[config.mk]
export PLATFORM = asap7
export DESIGN_NAME = kab_int_ctrl_flat
export DESIGN_NICKNAME = d
export VERILOG_FILES = /design/src/rtl/kab_int_ctrl_if.sv /design/src/rtl/kab_int_ctrl.sv /design/src/flat_wrapper.sv
export SDC_FILE = /design/constraint.sdc
export NUM_CORES = 1
export LEC_CHECK = 0
export BUFFER_PORTS_ARGS = -buffer_cell BUFx2_ASAP7_75t_R
export CORE_MARGIN = 1
export CORE_UTILIZATION = 45
export CORNER = BC
export DETAILED_ROUTE_END_ITERATION = 6
export PLACE_DENSITY = 0.8
export SLEW_MARGIN = 15
export SYNTH_ARGS = -nofsm -noshare
export SYNTH_HDL_FRONTEND = slang
export SYNTH_SLANG_ARGS = --single-unit
export TNS_END_PERCENT = 20
[constraint.sdc]
# times in ps, capacitances in fF
create_clock -name Sys_Clock -period 340 [get_ports Sys_Clock]
set_input_delay 68 -clock Sys_Clock [delete_from_list [all_inputs] [get_ports Sys_Clock]]
set_output_delay 68 -clock Sys_Clock [all_outputs]
set_load 0.5 [all_outputs]
[src/rtl/kab_int_ctrl_if.sv]
// Register-bus and processor interrupt handshake bundle for kab_int_ctrl.
// master: IO register bus / processor side. slave: interrupt controller side.
interface kab_int_ctrl_if #(
    parameter int NUM_SRC = 8,
    parameter int ID_W    = $clog2(NUM_SRC + 1)
);
    logic            Sys_BlockSelect;
    logic [3:0]      Sys_RegAddress;
    logic            Sys_WrEn;
    logic            Sys_RdEn;
    logic [31:0]     Sys_WrData;
    logic [31:0]     Sys_RdData;
    logic            EIC_IntReq;
    logic [ID_W-1:0] EIC_IntId;
    logic            EIC_IntAck;

    modport master (
        output Sys_BlockSelect, Sys_RegAddress, Sys_WrEn, Sys_RdEn, Sys_WrData, EIC_IntAck,
        input  Sys_RdData, EIC_IntReq, EIC_IntId
    );

    modport slave (
        input  Sys_BlockSelect, Sys_RegAddress, Sys_WrEn, Sys_RdEn, Sys_WrData, EIC_IntAck,
        output Sys_RdData, EIC_IntReq, EIC_IntId
    );
endinterface

[src/rtl/kab_int_ctrl.sv]
// kab_int_ctrl: fixed-priority external interrupt controller with NUM_SRC
// maskable (edge/level) sources and one non-maskable edge-triggered urgent
// source. Optional feature macro KAB_INTC_SYNC_EN inserts a 2-flop
// synchroniser on all source inputs (default: inputs are used directly).
module kab_int_ctrl #(
    parameter int NUM_SRC = 8,
    parameter int ID_W    = $clog2(NUM_SRC + 1)
) (
    input  logic              Sys_Clock,
    input  logic              Sys_Reset,
    kab_int_ctrl_if.slave     bus,
    input  logic [NUM_SRC-1:0] IntSrc,
    input  logic              UrgentSrc
);
    localparam int N = NUM_SRC;
    localparam logic [3:0] ADDR_CTRL    = 4'd0;
    localparam logic [3:0] ADDR_ENABLE  = 4'd1;
    localparam logic [3:0] ADDR_MODE    = 4'd2;
    localparam logic [3:0] ADDR_PENDING = 4'd3;
    localparam logic [3:0] ADDR_ISR     = 4'd4;
    localparam logic [3:0] ADDR_RAW     = 4'd5;

    logic [N:0]      srcIn, srcS, srcPrev, srcRise;
    logic [N:0]      modeExt, pend, pendNext, elig, w1c, ackClr;
    logic [N-1:0]    en, mode;
    logic            gen;
    logic            isrValid;
    logic [ID_W-1:0] isrId, intId, idNext, candId;
    logic            intReq, reqNext, candValid, reqStill;
    logic            wrSel, rdSel, eoi, ackAcc;
    logic [31:0]     rdData, rdMux;
    logic            unusedWrBits;

    assign srcIn = {UrgentSrc, IntSrc};

`ifdef KAB_INTC_SYNC_EN
    logic [N:0] sync1, sync2;

    // Two-flop synchroniser for asynchronous source inputs
    always_ff @(posedge Sys_Clock) begin
        if (!Sys_Reset) begin
            sync1 <= '0;
            sync2 <= '0;
        end else begin
            sync1 <= srcIn;
            sync2 <= sync1;
        end
    end
    assign srcS = sync2;
`else
    assign srcS = srcIn;
`endif

    assign srcRise      = srcS & ~srcPrev;
    assign modeExt      = {1'b1, mode};
    assign wrSel        = bus.Sys_BlockSelect & bus.Sys_WrEn;
    assign rdSel        = bus.Sys_BlockSelect & bus.Sys_RdEn;
    assign w1c          = (wrSel && bus.Sys_RegAddress == ADDR_PENDING) ? bus.Sys_WrData[N:0] : '0;
    assign eoi          = wrSel && bus.Sys_RegAddress == ADDR_ISR;
    assign ackAcc       = bus.EIC_IntAck & intReq;
    assign unusedWrBits = ^bus.Sys_WrData;

    assign bus.Sys_RdData = rdData;
    assign bus.EIC_IntReq = intReq;
    assign bus.EIC_IntId  = intId;

    // Arbitration, pending update and request/ID next-state
    always_comb begin
        elig      = {pend[N], pend[N-1:0] & en & {N{gen}}};
        candValid = |elig;
        candId    = '0;
        for (int unsigned i = N; i > 0; i--) begin
            if (elig[i-1]) candId = ID_W'(i - 1);
        end
        if (elig[N]) candId = ID_W'(N);

        reqStill = 1'b0;
        ackClr   = '0;
        for (int unsigned i = 0; i <= N; i++) begin
            if (intId == ID_W'(i)) begin
                reqStill  = elig[i];
                ackClr[i] = ackAcc & modeExt[i];
            end
        end

        // Edge bits: a new rise overrides a same-cycle W1C or ack clear.
        pendNext = (modeExt & (srcRise | (pend & ~(w1c | ackClr)))) | (~modeExt & srcS);

        // Held request keeps its ID; if its own source vanishes the request
        // drops for a cycle and the ID re-tracks the candidate.
        if (intReq && !ackAcc && reqStill) begin
            reqNext = 1'b1;
            idNext  = intId;
        end else if (intReq && !ackAcc) begin
            reqNext = 1'b0;
            idNext  = candId;
        end else begin
            reqNext = candValid & ~isrValid & ~ackAcc;
            idNext  = candId;
        end
    end

    // Register read multiplexer
    always_comb begin
        rdMux = '0;
        case (bus.Sys_RegAddress)
            ADDR_CTRL:    rdMux[0]      = gen;
            ADDR_ENABLE:  rdMux[N-1:0]  = en;
            ADDR_MODE:    rdMux[N-1:0]  = mode;
            ADDR_PENDING: rdMux[N:0]    = pend;
            ADDR_ISR: begin
                rdMux[31]       = isrValid;
                rdMux[ID_W-1:0] = isrId;
            end
            ADDR_RAW:     rdMux[N:0]    = srcS;
            default:      rdMux         = '0;
        endcase
    end

    // Source edge history, pending bits and processor handshake state
    always_ff @(posedge Sys_Clock) begin
        if (!Sys_Reset) begin
            srcPrev  <= '0;
            pend     <= '0;
            intReq   <= 1'b0;
            intId    <= '0;
            isrValid <= 1'b0;
            isrId    <= '0;
        end else begin
            srcPrev <= srcS;
            pend    <= pendNext;
            intReq  <= reqNext;
            intId   <= idNext;
            // Ack after EOI ordering: a same-cycle ack leaves in-service valid.
            if (ackAcc) begin
                isrValid <= 1'b1;
                isrId    <= intId;
            end else if (eoi) begin
                isrValid <= 1'b0;
                isrId    <= '0;
            end
        end
    end

    // Configuration register writes and registered read data
    always_ff @(posedge Sys_Clock) begin
        if (!Sys_Reset) begin
            gen    <= 1'b0;
            en     <= '0;
            mode   <= '0;
            rdData <= '0;
        end else begin
            if (wrSel) begin
                case (bus.Sys_RegAddress)
                    ADDR_CTRL:   gen  <= bus.Sys_WrData[0];
                    ADDR_ENABLE: en   <= bus.Sys_WrData[N-1:0];
                    ADDR_MODE:   mode <= bus.Sys_WrData[N-1:0];
                    default:     ;
                endcase
            end
            if (rdSel) rdData <= rdMux;
        end
    end
endmodule
[src/flat_wrapper.sv]
// flat-port wrapper written by rule: the top's interface ports become plain ports
module kab_int_ctrl_flat 
#(
    parameter int NUM_SRC = 8,
    parameter int ID_W    = $clog2(NUM_SRC + 1)
)
  (Sys_Clock, Sys_Reset, IntSrc, UrgentSrc, bus_Sys_BlockSelect, bus_Sys_RegAddress, bus_Sys_WrEn, bus_Sys_RdEn, bus_Sys_WrData, bus_EIC_IntAck, bus_Sys_RdData, bus_EIC_IntReq, bus_EIC_IntId);
  kab_int_ctrl_if #(.NUM_SRC(NUM_SRC), .ID_W(ID_W)) bus_i ();
  input  logic Sys_Clock;
  input  logic Sys_Reset;
  input  logic [NUM_SRC-1:0] IntSrc;
  input  logic UrgentSrc;
  input wire logic [$bits(bus_i.Sys_BlockSelect)-1:0] bus_Sys_BlockSelect;
  input wire logic [$bits(bus_i.Sys_RegAddress)-1:0] bus_Sys_RegAddress;
  input wire logic [$bits(bus_i.Sys_WrEn)-1:0] bus_Sys_WrEn;
  input wire logic [$bits(bus_i.Sys_RdEn)-1:0] bus_Sys_RdEn;
  input wire logic [$bits(bus_i.Sys_WrData)-1:0] bus_Sys_WrData;
  input wire logic [$bits(bus_i.EIC_IntAck)-1:0] bus_EIC_IntAck;
  output wire logic [$bits(bus_i.Sys_RdData)-1:0] bus_Sys_RdData;
  output wire logic [$bits(bus_i.EIC_IntReq)-1:0] bus_EIC_IntReq;
  output wire logic [$bits(bus_i.EIC_IntId)-1:0] bus_EIC_IntId;
  assign bus_i.Sys_BlockSelect = bus_Sys_BlockSelect;
  assign bus_i.Sys_RegAddress = bus_Sys_RegAddress;
  assign bus_i.Sys_WrEn = bus_Sys_WrEn;
  assign bus_i.Sys_RdEn = bus_Sys_RdEn;
  assign bus_i.Sys_WrData = bus_Sys_WrData;
  assign bus_i.EIC_IntAck = bus_EIC_IntAck;
  assign bus_Sys_RdData = bus_i.Sys_RdData;
  assign bus_EIC_IntReq = bus_i.EIC_IntReq;
  assign bus_EIC_IntId = bus_i.EIC_IntId;
  kab_int_ctrl #(.NUM_SRC(NUM_SRC), .ID_W(ID_W)) u_core (.Sys_Clock(Sys_Clock), .Sys_Reset(Sys_Reset), .bus(bus_i), .IntSrc(IntSrc), .UrgentSrc(UrgentSrc));
endmodule
==> results by group, run 1 <==
Run status
  – Status: finished clean

Worst setup path
  – WP buf/inv: 2
  – Worst path top cell family by delay: flip-flops
  – Critical path launch point type: flip-flop
  – Cells on worst reg2reg path: 5
  – CP Class: flip-flop to output pin
  – Crit-path max FO: 10
  – Chain of cells forming the critical path: INVx2 -> BUFx2
  – Critical Path AT: 157 ps
  – RR Endpoint: u_core.bus.EIC_IntId[3]
  – Slowest cell on the critical path: DFFHQNx1
  – Peak per-stage delay on the critical path: 70 ps
  – CP required: about 270 ps
  – Critical Path Sink: bus_EIC_IntId[0]
  – CP Depth: 2
  – Worst setup EP type: output pin
  – Reg2Reg Setup Slack: roughly 140 ps
  – R2r startpoint: u_core.gen
  – Setup crit start: u_core.bus.EIC_IntId[0]

Clock tree
  – Sink Count: 55
  – H-Tree Level Count: 2
  – Clk buf depth: 2
  – CTS buffer count: 5
  – Post-CTS repair timing setup buffer count: 0
  – Clock Latency Late Sink: roughly 45 ps
  – Reg clk slew, reported paths: 39 ps
  – CTS tree: built
  – Post_cts resized: 0
  – Clk Tree Root Cell: BUFx2
  – Hold Buf Count CTS: 0

Final layout
  – N_diodes: 0
  – Area delta synth->final: 8.08%
  – Fill cell count: 497
  – Fraction of layout cells with a size suffix above 1: between 30% and 40%
  – Fin nets: around 420
  – Design Area, Final: about 48 µm²

Floorplanning
  – Core Area: about 96 µm²
  – Die area: around 140 µm²
  – # rows: 36
  – Initial Utilization: a little under half
  – # IOs: 88
  – Die X: approximately 12 µm
  – Die height: around 12 µm

Synthesis
  – Post-synthesis cell type count: 38
  – Ys Warns: 1
  – Top-count cell post-synth: DFFHQNx1
  – Yosys top cell by area: DFFHQNx1
  – Synth top cells by count: 55 x DFFHQNx1, 34 x NAND2x1, 30 x BUFx2, 28 x OA211x2, 18 x INVx1
  – Ys async rst share: 0%
  – FF+latch count, synth: 55
  – Top post-synthesis cells by area: DFFHQNx1 36%, OA211x2 7.4%, NAND2x1 6.7%, BUFx2 4.9%, AND2x2 3.2%
  – Post-Synthesis Cells: around 340
  – Post-synth top flop: DFFHQNx1
  – Seq/Total Area, Yosys: 36.3%
  – Synth top area share: between 30% and 40%
  – Post-Syn Area: 44.2 µm²
  – Synthesized area per cell: 0.132 µm²

Drt
  – DRC viols: 0
  – Total Wirelength: around 930 µm
  – Vias: 3,275
  – Routed len/inst: ~2.1 µm
  – Drt via density: around 7.4
  – DRT iter0 DRCs: between 90 and 100
  – Drt first pass iters: 4
  – Final ANT Viol Nets: 0

STA
  – WHS: between 30 and 40 ps
  – Final Critical Period: around 220 ps
  – RSZ-0062 raised after global routing: no
  – Setup_tns: 0 ps
  – Period utilisation layout: about two thirds
  – Final Slew Violations: 0
  – Setup ws final: 115 ps
  – Final setup vio count: 0
  – Max-slew headroom: a little under 70%
  – Clk_skew: ~5.7 ps
  – Slew @ Worst Pin: 100 ps
  – Final Hold Viols: 0
  – F_max: 4450 MHz

Flow run
  – Total of max-cap violations: 0

Placed design
  – Hpwl dp: around 700 µm
  – Pre-CTS setup slack: between 100 and 150 ps
  – Routability cong.: between 0.6 and 0.7
  – Post-DP Area: 46.8 µm²
  – Port Buffers: 42

Hold path
  – Hold Crit Start: UrgentSrc
  – Hold Crit Class: input port to flip-flop

Power and ir drop
  – Worst VDD drop: around 0.0041 V
  – Leakage: around 28 nW
  – PD cells: 9780 nW/µm²

Global route
  – Number of global-route vias before repair: 3,036
  – First-pass GRT wire length: around 1400 µm
  – Overall Global Routing Usage: under 10%
  – Overflow after GRT: 0
  – Largest net degree at the start of global routing: 42
[how the worst min path moves through the flow]
| stage | end | slack, ps | cells past startpoint |
|---|---|---|---|
| 5_1_grt | u_core.srcPrev[2] | 33 | 2 |
| 4_1_cts | u_core.srcPrev[6] | 35 | 2 |
| 3_5_place_dp | u_core.pend[8] | 38 | 1 |
| 2_1_floorplan | u_core.pend[8] | 37 | 1 |
| 3_3_place_gp | u_core.pend[8] | 38 | 1 |
| 6_report | u_core.srcPrev[8] | 35 | 2 |
[sequential cells by signal, indices dropped and copies added, names as in the netlist]
name                   flops
u_core.bus.Sys_RdData     10
u_core.pend                9
u_core.srcPrev             9
u_core.en                  8
u_core.mode                8
u_core.bus.EIC_IntId       4
u_core.isrId               4
u_core.bus.EIC_IntReq      1
u_core.gen                 1
u_core.isrValid            1
[stage by stage]
step	std cells	total power, W	util (%)
global placement	432	0.000323	48.7
finish	440	0.000467	49.8
CTS	440	0.000467	49.8
global route	440	0.000478	49.8
detailed placement	432	0.000323	48.7
floorplan	357	0.000311	-
[where the power goes]
group	internal [W]	total, W	switching [W]	leakage (nW)
combinational	0.0000242	0.0000539	0.0000296	18.0
sequential	0.000252	0.000261	0.00000926	8.94
clock	0.0000695	0.000152	0.0000828	0.843
total	0.000346	0.000467	0.000122	27.7
[cell usage in the layout, fill, tap and decap left out, drive strengths merged, types with 7 or more instances in the layout]
master | Yosys | layout
DFFHQN | 55 | 55
AND2 | 16 | 16
OAI21 | 7 | 7
INV | 24 | 25
NAND2 | 34 | 34
AOI211 | 8 | 8
BUF | 41 | 51
OA211 | 28 | 28
OR2 | 11 | 11
NOR2 | 10 | 10
OR4 | 9 | 9
OR3 | 15 | 15
AO21 | 13 | 13
TIELO | 1 | 22
AND3 | 7 | 7
AND4 | 7 | 7
OA21 | 11 | 11
[cells by family (layout without fill, tap and decap cells)]
group	count (synthesis)	in the layout	synth area share [%]
AND/OR/NAND/NOR	115	115	24.2
AO/OA/AOI/OAI	100	100	28.5
buffers and inverters	65	76	10.9
flip-flops	55	55	36.3
other	1	22	0.0989
[per-layer routing]
| layer | share of wire, % | wire (µm) | global-route usage [%] | vias to the layer above |
|---|---|---|---|---|
| M4 | 14 | 126 | 2.83 | 40 |
| M1 | - | - | - | 1228 |
| M3 | 44 | 408 | 14.3 | 250 |
| M5 | 4.1 | 38 | 2.40 | 0 |
| M6 | 0 | 0 | 0 | 0 |
| M2 | 38 | 356 | 19.6 | 1757 |
| M7 | 0 | 0 | 0 | - |
[final cells by class]
class / instances / area, µm² / area share, %
sequential: 55 / 16.0 / 33.6
timing repair buffer: 44 / 3.24 / 6.77
multi-input combinational: 215 / 23.3 / 48.7
clock buffer: 7 / 0.919 / 1.92
clock inverter: 1 / 0.102 / 0.214
tap: 72 / 2.10 / 4.39
inverter: 24 / 1.14 / 2.38
tie: 22 / 0.962 / 2.01
No activity file was read; power rests on OpenSTA's default activity.
==> run 2: changes to the inputs <==
--- a/config.mk
+++ b/config.mk
@@ -5,12 +5,13 @@
 export SDC_FILE = /design/constraint.sdc
 export NUM_CORES = 1
 export LEC_CHECK = 0
+export ABC_AREA = 1
 export BUFFER_PORTS_ARGS = -buffer_cell BUFx2_ASAP7_75t_R
 export CORE_MARGIN = 1
 export CORE_UTILIZATION = 45
 export CORNER = BC
 export DETAILED_ROUTE_END_ITERATION = 6
-export PLACE_DENSITY = 0.8
+export PLACE_DENSITY = 0.82
 export SLEW_MARGIN = 15
 export SYNTH_ARGS = -nofsm -noshare
 export SYNTH_HDL_FRONTEND = slang
==> constraint.sdc (replaced) <==
# times in ps, capacitances in fF
create_clock -name Sys_Clock -period 200 [get_ports Sys_Clock]
set_input_delay 40 -clock Sys_Clock [delete_from_list [all_inputs] [get_ports Sys_Clock]]
set_output_delay 40 -clock Sys_Clock [all_outputs]
set_load 0.5 [all_outputs]
==> results by group, run 2 <==
Global route
  – Number of global-route vias before repair: around 3.2k
  – First-pass GRT wire length: about 1500 µm
  – Overflow after GRT: 0
  – Largest net degree at the start of global routing: 21
  – Overall Global Routing Usage: roughly 7.6%

Worst setup path
  – Peak per-stage delay on the critical path: between 40 and 50 ps
  – Worst setup EP type: flip-flop
  – Worst path top cell family by delay: simple AND/OR/NAND/NOR gates
  – Critical Path AT: roughly 230 ps
  – WP buf/inv: 1
  – Crit-path max FO: 4
  – Critical path launch point type: flip-flop
  – R2r startpoint: u_core.bus.EIC_IntId[2]
  – CP required: 237 ps
  – Setup crit start: u_core.bus.EIC_IntId[2]
  – Chain of cells forming the critical path: BUFx3 -> NAND2x2 -> NOR2x2 -> NAND2x1 -> NAND3x2 -> NOR2x1 -> AOI21x1 -> NOR2x1 -> NOR2x2
  – Slowest cell on the critical path: DFFHQNx1
  – CP Class: flip-flop to flip-flop

STA
  – Setup_tns: 0 ps
  – Period utilisation layout: about 96%
  – Final Slew Violations: 0
  – Final setup vio count: 0
  – Final Critical Period: approximately 190 ps
  – Max-slew headroom: between 80 and 90%
  – Final Hold Viols: 0
  – F_max: between 5000 and 6000 MHz
  – Slew @ Worst Pin: roughly 60 ps
  – RSZ-0062 raised after global routing: no
  – Clk_skew: around 4.3 ps

Clock tree
  – Clk buf depth: 2
  – Hold Buf Count CTS: 0
  – H-Tree Level Count: 2
  – Clock Latency Late Sink: 44 ps
  – Clk Tree Root Cell: BUFx2
  – CTS tree: built
  – Sink Count: 55
  – CTS buffer count: 5
  – Reg clk slew, reported paths: between 30 and 40 ps

Drt
  – Total Wirelength: about 930 µm
  – DRC viols: 0
  – Routed len/inst: between 1.5 and 2 µm
  – Drt first pass iters: 3
  – Vias: 3,430
  – DRT iter0 DRCs: 66
  – Drt via density: around 6.4
  – Final ANT Viol Nets: 0

Hold path
  – Hold Crit Start: IntSrc[4]
  – Hold Crit Class: input port to flip-flop

Synthesis
  – Post-Synthesis Cells: ~400
  – Post-Syn Area: about 49 µm²
  – Post-synth top flop: DFFHQNx1
  – Synthesized area per cell: 0.122 µm²
  – Synth top cells by count: 58 x INVx1, 55 x DFFHQNx1, 46 x NAND2x1, 29 x BUFx2, 22 x NOR2x1
  – Top post-synthesis cells by area: DFFHQNx1 33%, NAND2x1 8.3%, INVx1 5.2%, OA211x2 5.0%, BUFx2 4.3%
  – Top-count cell post-synth: INVx1
  – Seq/Total Area, Yosys: 33.0%
  – Ys async rst share: 0%
  – FF+latch count, synth: between 50 and 60
  – Yosys top cell by area: DFFHQNx1
  – Synth top area share: around a third
  – Post-synthesis cell type count: 38
  – Ys Warns: 1

Final layout
  – Register Area: 16.1 µm²
  – Core Util, Final: 51.5%
  – Area delta synth->final: 12.7%
  – Most common cell after layout, fill and taps aside: INVx1
  – Max reg flops: 10
  – Fraction of layout cells with a size suffix above 1: between 30% and 40%
  – Fin nets: just over 500
  – Area occupied by multi-input gates: ~27 µm²
  – Fill cell count: ~540
  – Most frequent cells in the layout: 58 x INVx1, 54 x DFFHQNx1, 48 x BUFx2
  – N_diodes: 0

Power and ir drop
  – Sw power: a little over 0.0002 W
  – Switching part of the total: around 28%
  – Seq pwr share: about three fifths
  – Worst VDD drop: ~0.006 V
  – PD cells: roughly 14,000 nW/µm²
  – Gate power share: between 10% and 20%
  – Pint: 0.000542 W
  – Leakage: 34.1 nW
  – Clock network fraction of total power: approximately a quarter

Run status
  – Status: finished clean

Placed design
  – Hpwl dp: between 700 and 800 µm
  – Port Buffers: 42
  – Routability cong.: about 0.57

Floorplanning
  – Initial Utilization: between 40% and 50%
  – Core Area: ~110 µm²
  – Die height: 12.4 µm
  – Die area: ~150 µm²
  – # IOs: 88
  – Die X: 12.4 µm
  – # rows: 38

Flow run
  – Total of max-cap violations: 0
## run 2: changes by cell type in the layout (fill, tap and decap cells not counted), sizes merged, moves of 6 or more
cell,change
NOR2,+21
OR2,-8
OR4,-9
NOR3,+6
OA211,-7
AOI21,+12
OA22,-6
INV,+41
OR3,-12
NAND2,+25
AND3,+7
BUF,+19
## run 2: repair_timing
item                       CTS  global route
resized for setup            0             1
setup endpoints to repair    0             4
setup buffers                0             4
## run 2: path summary, 6_finish.rpt
kind | cells after the start | to | slack [ps]
max | 9 | u_core.bus.EIC_IntId[0] | 9
min | 2 | u_core.srcPrev[4] | 8
max reg2reg | 9 | u_core.bus.EIC_IntId[0] | 9
min reg2reg | 1 | u_core.pend[8] | 36
## run 2: power by group through the flow
stage / clock [W] / sequential, W / combinational, W
6_report: 0.000195 / 0.000440 / 0.000113
5_1_grt: 0.000208 / 0.000441 / 0.000119
4_1_cts: 0.000196 / 0.000440 / 0.000112
3_5_place_dp: 0 / 0.000455 / 0.000111
3_3_place_gp: 0 / 0.000455 / 0.000110
2_1_floorplan: 0 / 0.000454 / 0.0000858
## run 2: metal layers
layer | track usage (%) | routed length, µm
M7 | 0 | 0
M6 | 0 | 0
M5 | 1.91 | 29
M4 | 2.50 | 116
M3 | 14.2 | 415
M2 | 18.9 | 369
## run 2: final cells by class
class	count	area share (%)
clock buffers	8	1.22
inverters	66	5.77
multi-input cells	243	48.8
flip-flops and latches	55	29.3
well taps	76	4.04
tie cells	22	1.76
repair buffers	62	9.10
## run 2: cell families after synthesis
| group | Yosys count | synth area share [%] |
|---|---|---|
| DFF | 55 | 33.0 |
| and+or+nand+nor | 148 | 32.4 |
| AOI/OAI and AO/OA | 95 | 22.6 |
| buffers and inverters | 100 | 11.9 |
| other | 1 | 0.0899 |
## run 2: per-stage QoR
| step | cells | power [W] | cell area [µm²] | hold WS [ps] | setup WS (ps) |
|---|---|---|---|---|---|
| finish | 532 | 0.000748 | 54.8 | 7.84 | 8.89 |
| global route | 532 | 0.000768 | 54.8 | 4.84 | 0.0336 |
| CTS | 528 | 0.000748 | 54.5 | 7.82 | 3.84 |
| detailed placement | 520 | 0.000567 | 53.8 | 35.6 | 5.16 |
| global placement | 520 | 0.000565 | 53.8 | 34.8 | 7.86 |
| floorplan | 420 | 0.000540 | 49.6 | 34.2 | 1.50 |
## run 2: worst register-to-register path: cells and delay by family (launching register included)
| kind | cells | stage delay [ps] |
|---|---|---|
| AND/OR/NAND/NOR | 7 | 99 |
| buffers and inverters | 1 | 18 |
| flip-flops | 1 | 49 |
| AO/OA/AOI/OAI | 1 | 19 |
